### config.mk
export PLATFORM = ihp-sg13g2
export DESIGN_NAME = seq_mult_param
export DESIGN_NICKNAME = d
export VERILOG_FILES = /design/src/rtl/seq_mult_param.sv
export SDC_FILE = /design/constraint.sdc
export NUM_CORES = 1
export LEC_CHECK = 0
export ABC_AREA = 1
export BUFFER_PORTS_ARGS = -buffer_cell sg13g2_buf_2
export CELL_PAD_IN_SITES_DETAIL_PLACEMENT = 1
export CELL_PAD_IN_SITES_GLOBAL_PLACEMENT = 2
export CORE_MARGIN = 35
export CORE_UTILIZATION = 37
export CTS_CLUSTER_SIZE = 7
export DETAILED_ROUTE_END_ITERATION = 7
export PLACE_DENSITY_LB_ADDON = 0.1
export SLEW_MARGIN = 20
export SYNTH_ARGS = -nofsm -noshare
export SYNTH_HDL_FRONTEND = slang
export SYNTH_SLANG_ARGS = --single-unit
### constraint.sdc
create_clock -name Clk -period 2.3 [get_ports Clk]
set_input_delay 0.575 -clock Clk [delete_from_list [all_inputs] [get_ports Clk]]
set_output_delay 0.575 -clock Clk [all_outputs]
set_load 0.05 [all_outputs]
### src/rtl/seq_mult_param.sv
// Sequential shift-add multiplier, WIDTH-bit signed or unsigned operands, 2*WIDTH-bit product.
// One add/sub and arithmetic right-shift per clock; Start/Busy/Done handshake.
module seq_mult_param #(
  parameter int WIDTH = 8
) (
  input  logic               Clk,
  input  logic               Reset,
  input  logic               Start,
  input  logic               Signed_Mode,
  input  logic [WIDTH-1:0]   Multiplicand,
  input  logic [WIDTH-1:0]   Multiplier,
  output logic               Busy,
  output logic               Done,
  output logic [2*WIDTH-1:0] Product,
  output logic               Xval
);

  localparam int CW = $clog2(WIDTH);
  localparam logic [CW-1:0] LAST = CW'(WIDTH - 1);

  typedef enum logic [1:0] {S_IDLE, S_RUN, S_DONE} state_t;

  state_t               r_state;
  state_t               w_next;
  logic [WIDTH-1:0]     r_s;
  logic [WIDTH-1:0]     r_a;
  logic [WIDTH-1:0]     r_b;
  logic                 r_x;
  logic                 r_mode;
  logic [CW-1:0]        r_count;
  logic                 r_done;
  logic [2*WIDTH-1:0]   r_product;

  logic                 w_last;
  logic                 w_sub;
  logic [WIDTH:0]       w_ext_s;
  logic [WIDTH:0]       w_addend;
  logic [WIDTH:0]       w_sum;
  logic                 w_fill;

  // NOTE: every always_comb output gets a default first so no path can infer a latch.
  always_comb begin
    w_next = r_state;
    unique case (r_state)
      S_IDLE: if (Start) w_next = S_RUN;
      S_RUN:  if (w_last) w_next = S_DONE;
      S_DONE: w_next = S_IDLE;
      default: w_next = S_IDLE;
    endcase
  end

  // The last multiplier bit carries negative weight in two's complement, so it subtracts.
  always_comb begin
    w_last   = (r_count == LAST);
    w_sub    = r_b[0] & w_last & r_mode;
    w_ext_s  = r_mode ? {r_s[WIDTH-1], r_s} : {1'b0, r_s};
    w_addend = '0;
    if (r_b[0]) w_addend = w_sub ? ~w_ext_s : w_ext_s;
    w_sum    = {r_x, r_a} + w_addend + (WIDTH+1)'(w_sub);
    w_fill   = r_mode & w_sum[WIDTH];
  end

  // NOTE: sequential state uses non-blocking assignments only; reset is synchronous and
  // clears every register, so an abort mid-RUN leaves no stale partial product behind.
  always_ff @(posedge Clk) begin
    if (Reset) begin
      r_state   <= S_IDLE;
      r_s       <= '0;
      r_a       <= '0;
      r_b       <= '0;
      r_x       <= 1'b0;
      r_mode    <= 1'b0;
      r_count   <= '0;
      r_done    <= 1'b0;
      r_product <= '0;
    end else begin
      r_state <= w_next;
      r_done  <= (r_state == S_DONE);
      unique case (r_state)
        S_IDLE: begin
          if (Start) begin
            r_s     <= Multiplicand;
            r_b     <= Multiplier;
            r_a     <= '0;
            r_x     <= 1'b0;
            r_mode  <= Signed_Mode;
            r_count <= '0;
          end
        end
        S_RUN: begin
          {r_x, r_a, r_b} <= {w_fill, w_sum, r_b[WIDTH-1:1]};
          if (!w_last) r_count <= r_count + 1'b1;
        end
        S_DONE: r_product <= {r_a, r_b};
        default: ;
      endcase
    end
  end

  assign Busy    = (r_state == S_RUN);
  assign Done    = r_done;
  assign Product = r_product;
  assign Xval    = r_x;

endmodule

# == Word-level counts from Yosys, hierarchy flattened ==
# Index checks and enable logic that the tools add are counted.
# word_totals
ff_bits,48
latch_bits,0
mem_bits_rw,0
rom_bits,0
output_inout_bits,19
elab_cells,43
memories,0
# classes
addsub,3
n_mul,0
n_div,0
n_lt_le_gt_ge,0
eq_ne,6
shift,0
muxes,15
n_bitwise,4
n_reduce_logical,6
# ops
op,n
$pmux W8 S2,2
$mux W9,3
$mux W8,2
$add A9 B1 Y9,1
$add A9 B9 Y9,1
$not A9 Y9,1
$mux W3,2
$pmux W3 S2,1
$reduce_and A2 Y1,3
$mux W2,2
$ne A2 B2 Y1 const B,2
$pmux W2 S2,1
$add A3 B1 Y3 const B,1
$and A1 B1 Y1,3
$eq A3 B3 Y1 const B,1
$reduce_and A3 Y1,1
$eq A2 B1 Y1 const B,1
$eq A2 B2 Y1 const B,1
$logic_not A2 Y1,1
$ne A2 B1 Y1 const B,1
$pmux W1 S2,1
$reduce_bool A2 Y1,1
$mux W1,1

# == Depth between registers and ports, before layout ==
# logic_depth
word_depth,9
mapped_depth,24
mapped_depth_nobuf,24

# == Worst setup path after synthesis ==
# Ideal clock, no wire load.
# synth_timing
path_kind,register to register
start,register r_count[0]
end,register r_a[7]
t_arrival_ns,1.589
required_ns,2.176
path_slack_ns,0.587
stages_incl_launch_ff,22
n_path_buf,0
cell_sequence,dfrbpq_1 -> nand2_2 -> nor2b_2 -> nand2_2 -> o21ai_1 -> nor2_1 -> o21ai_1 -> nand2_2 -> nand2_2 -> nand2_2 -> nand2_2 -> nand2_2 -> nand2_2 -> nand2_2 -> nand2_2 -> nand2_2 -> nand2_2 -> nand2_2 -> nand3_1 -> nand2_2 -> or2_1 -> a21oi_2
# synth_via
elab_chain_cells,8
# synth_rtl
item,line,text
from (decl),30,logic [CW-1:0] r_count;
from (signal assigned),92,if (!w_last) r_count <= r_count + 1'b1;
$eq A3 B3 Y1 *,54,w_last = (r_count == LAST);
$and A1 B1 Y1 * (2 in series),55,w_sub = r_b[0] & w_last & r_mode;
$mux W9 (2 in series),58,if (r_b[0]) w_addend = w_sub ? ~w_ext_s : w_ext_s;
$add A9 B9 Y9,59,"w_sum = {r_x, r_a} + w_addend + (WIDTH+1)'(w_sub);"
$add A9 B1 Y9 *,59,
$pmux W8 S2 *,79,unique case (r_state)
to (signal assigned),91,"{r_x, r_a, r_b} <= {w_fill, w_sum, r_b[WIDTH-1:1]};"
to (decl),26,logic [WIDTH-1:0] r_a;
# Every way passes the cells marked *; elsewhere a longest branch is shown, timed or not.
# A chain may end at the register's enable or synchronous reset.

# == Worst setup path after layout ==
# layout_timing
start,register r_count[0]
end,register r_x (netlist: Xval)
# layout_via
elab_chain_cells,9
# layout_rtl
item,line,text
$eq A3 B3 Y1 *,54,
$and A1 B1 Y1 * (2 in series),55,
$mux W9 (2 in series),58,
$add A9 B9 Y9,59,
$add A9 B1 Y9 *,59,
$and A1 B1 Y1 *,60,w_fill = r_mode & w_sum[WIDTH];
$pmux W1 S2 *,79,
to (signal assigned),91,
to (decl),28,logic r_x;
# Marks and branches as above.

==> summary.json <==
{
  "global_route": {
    "grt.total_usage_pct": 3.992,
    "grt-ovfl-total": 0,
    "first_global_vias": 2280,
    "grt_antenna_before_repair": 0,
    "grt_first_pass_wirelength_mm": 14.27,
    "pin_count_of_the_biggest_net_entering_global_routing": 9
  },
  "timing": {
    "share_of_the_clock_period_used_by_the_worst_path_pct": 83.64,
    "final_hold_viol_count": 0,
    "fin_setup_tns_ns": 0,
    "timing.slew.headroom_pct": 85.35,
    "pins_over_their_fanout_limit": 0,
    "fin_worst_skew_ns": 0.005209,
    "tightest_slew_ns": 0.3674,
    "timing.final.max_slew_violations": 0,
    "setup_viol": 0,
    "rsz0062_at_grt": "no",
    "fmax_mhz": 519.8,
    "fin_crit_ns": 1.924
  },
  "route": {
    "drt-wirelength-per-cell_um": 22.80,
    "route.antenna.remaining_nets": 0,
    "num_vias": 2048,
    "first_pass_iters": 4,
    "first_iter_violations": 58,
    "route.final.wire_length_mm": 9.052,
    "routed_via_density": 5.159,
    "route.detailed.drc": 0
  },
  "die": {
    "std_cell_rows": 28,
    "design.die.area_um2": 32250,
    "boundary_pins": 39,
    "tap_cells": 0,
    "dieWidth_um": 179.6,
    "chipHeight_um": 179.6,
    "initial_utilization_pct": 38.36,
    "coreArea_um2": 11580
  },
  "clock_tree": {
    "maximum_number_of_buffers_from_clock_root_to_sink": 2,
    "ctsRootBufferMaster": "sg13g2_buf_4",
    "post_cts.resized_instances": 0,
    "post_cts.repair.setup_buffers": 0,
    "h-tree-depth": 3,
    "cts-hold-fix-buffers": 0,
    "cts_made_buffers": 9,
    "clk_pin_slew_worst_paths_ns": 0.05,
    "cts.sink_count": 48,
    "worstSkewPairLatency_ns": 0.23,
    "tritoncts": "built"
  },
  "pwr": {
    "p_per_area_nw_per_um2": 303.1,
    "worst_ir_drop_vdd_v": 0.003667,
    "leakage_power_of_the_design_uw": 0.3760
  },
  "yosys": {
    "synth_most_common_cell": "sg13g2_a21oi_1",
    "syn_area_per_cell_um2": 15.27,
    "synth_top_area_share_pct": 52.92,
    "synth-seq-area-share_pct": 52.92,
    "ys_warn_count": 1,
    "syn_area_um2": 4443,
    "synth.ff_latch_count": 48,
    "number_of_distinct_library_cells_after_synthesis": 24,
    "synth_area_leader_cell": "sg13g2_dfrbpq_1",
    "synth_common_cells": "sg13g2_a21oi_1 (63), sg13g2_dfrbpq_1 (48), sg13g2_o21ai_1 (45)",
    "yosys_most_used_dff": "sg13g2_dfrbpq_1",
    "post_synthesis_instance_total": 291,
    "synth_top_cells_by_area": "sg13g2_dfrbpq_1 (53%), sg13g2_a21oi_1 (13%), sg13g2_o21ai_1 (9.2%)"
  },
  "place": {
    "buffer_ports.inserted": 38,
    "gp_congestion": 0.4896,
    "numPlacedInstances": 388,
    "detailedPlacementHpwl_mm": 7.334
  },
  "worst_setup_path": {
    "ff2ff_setup_slack_ns": 0.38,
    "worst-path-buf-inv": 2,
    "startpoint_of_the_worst_register_to_register_path": "r_count[0]",
    "r2r_cells": 23,
    "critical_path_peak_fanout": 7,
    "arrival_ns": 2.04,
    "critical-path-top-delay-family": "simple AND/OR/NAND/NOR gates",
    "timing.rr.end": "Xval",
    "crit_path_start_kind": "flip-flop",
    "critPathMostFrequentCell": "sg13g2_nand2_2",
    "setup.worst_path.class": "flip-flop to flip-flop",
    "endpoint_kind": "flip-flop",
    "timing.critical_path.required_ns": 2.42,
    "cp_max_delay_cell": "sg13g2_dfrbpq_1",
    "cpPeakStageDelay_ns": 0.22,
    "critical_path_cell_by_cell": "nand2_2 > nor2b_2 > nand2_2 > inv_4 > nor2_2 > inv_2 > a21oi_2 > xnor2_1 > nand2_2 > nand2_2 > nand2_2 > nand2_2 > nand2_2 > nand2_2 > nand2_2 > nand2_2 > nand2_2 > nand2_2 > nand2_2 > a21oi_1 > nor3_2 > nor2b_2 > nor2b_2"
  },
  "flow_run": {
    "drv.max_cap_violation_count": 0
  },
  "worst_hold_path": {
    "timing.hold.worst_endpoint": "Done",
    "min_delay_path_depth": 1,
    "hold_start": "r_state[0]",
    "holdCritPathClass": "flip-flop to flip-flop"
  },
  "layout": {
    "area_of_all_sequential_standard_cells_um2": 2351,
    "growth_of_design_area_from_synthesis_to_finish_pct": 20.38,
    "layout-drive-gt1-share_pct": 18.39,
    "n_antenna_cell": 0,
    "finalNetCount": 419,
    "layoutNonFillerInstCount": 397,
    "num-fill-cells": 836,
    "multi_input_comb_area_um2": 1798
  },
  "run_status": {
    "outcome": "completed"
  }
}
[layout by cell type (no fill, tap or decap), types with 2 or more instances in the layout]
cell	count
sg13g2_nand2_2	14
sg13g2_o21ai_1	45
sg13g2_nand3_1	4
sg13g2_buf_4	9
sg13g2_dfrbpq_1	48
sg13g2_a21oi_2	3
sg13g2_a21oi_1	63
sg13g2_nor2_1	18
sg13g2_nand2_1	24
sg13g2_inv_1	36
sg13g2_nor2b_2	3
sg13g2_nor3_1	2
sg13g2_buf_1	21
sg13g2_nor2b_1	2
sg13g2_nor2_2	2
sg13g2_buf_2	39
sg13g2_xnor2_1	8
sg13g2_tiehi	48
[worst register-to-register path: stages (launching register included)]
cell	delay (ns)
sg13g2_dfrbpq_1	0.22
sg13g2_nand2_2	0.09
sg13g2_nor2b_2	0.09
sg13g2_nand2_2	0.14
sg13g2_inv_4	0.07
sg13g2_nor2_2	0.06
sg13g2_inv_2	0.05
sg13g2_a21oi_2	0.06
sg13g2_xnor2_1	0.14
sg13g2_nand2_2	0.06
sg13g2_nand2_2	0.06
sg13g2_nand2_2	0.04
sg13g2_nand2_2	0.06
sg13g2_nand2_2	0.04
sg13g2_nand2_2	0.07
sg13g2_nand2_2	0.04
sg13g2_nand2_2	0.06
sg13g2_nand2_2	0.04
sg13g2_nand2_2	0.07
sg13g2_nand2_2	0.04
sg13g2_a21oi_1	0.09
sg13g2_nor3_2	0.12
sg13g2_nor2b_2	0.05
sg13g2_nor2b_2	0.04
[layout make-up]
class / instances / share of cell area, %
Clock buffer: 9 / 2.442
Timing Repair Buffer: 60 / 9.464
Inverter: 38 / 4.003
Tie cell: 48 / 6.513
Multi-Input combinational cell: 194 / 33.62
Sequential cell: 48 / 43.96
[registers in the layout, indices dropped and copies added, names as in the netlist]
register,cells
Product,16
r_a,8
r_b,8
r_s,8
r_count,3
r_state,2
Done,1
Xval,1
r_mode,1
[per-layer routing]
layer   vias to the layer above  routed length, um  part of all wire, %  global-route usage (%)
Metal5                        -                  0                    0                       0
Metal4                        0                 40                 0.44                       0
Metal3                        6               4154                   46                   6.649
Metal2                      876               4857                   54                   9.624
Metal1                     1166                  -                    -                       -
[cells by family (layout without fill, tap and decap cells)]
logic type      after synthesis  after routing  synth area share [%]
flops                        48             48                 52.92
compound gates              113            113                 23.56
xor+xnor                      8              8                 2.613
buf+inv                      48            107                 6.452
other cells                   1             48                0.1633
simple gates                 73             73                 14.29
[worst max-delay path by stage]
stage | start | endpoint | slack [ns] | cells after the start
after CTS | r_count[0] | Xval | 0.37 | 23
after detailed placement | r_count[0] | Xval | 0.39 | 23
after global routing | r_count[0] | Xval | 0.16 | 22
final | r_count[0] | Xval | 0.38 | 23
after floorplan | r_count[0] | r_a[7] | 0.59 | 21
after global placement | r_count[0] | r_a[7] | 0.44 | 23
[metrics by stage]
step | utilization [%] | setup slack [ns] | cell area, um^2 | hold slack (ns) | total power, uW
2_1_floorplan | - | 0.5869 | 4785 | 0.2608 | 1268
3_3_place_gp | 45.05 | 0.4412 | 5218 | 0.2784 | 1310
3_5_place_dp | 45.05 | 0.3871 | 5218 | 0.2814 | 1313
4_1_cts | 46.18 | 0.3693 | 5349 | 0.2958 | 1643
5_1_grt | 46.18 | 0.1587 | 5349 | 0.3139 | 1694
6_report | 46.18 | 0.3762 | 5349 | 0.2931 | 1621
[report_power, final]
part	internal, uW	switching (uW)
clock	144	180
sequential	1160	14.5
combinational	39.4	79.7
total	1350	274
Note: power is estimated with default switching activity, not from simulation.
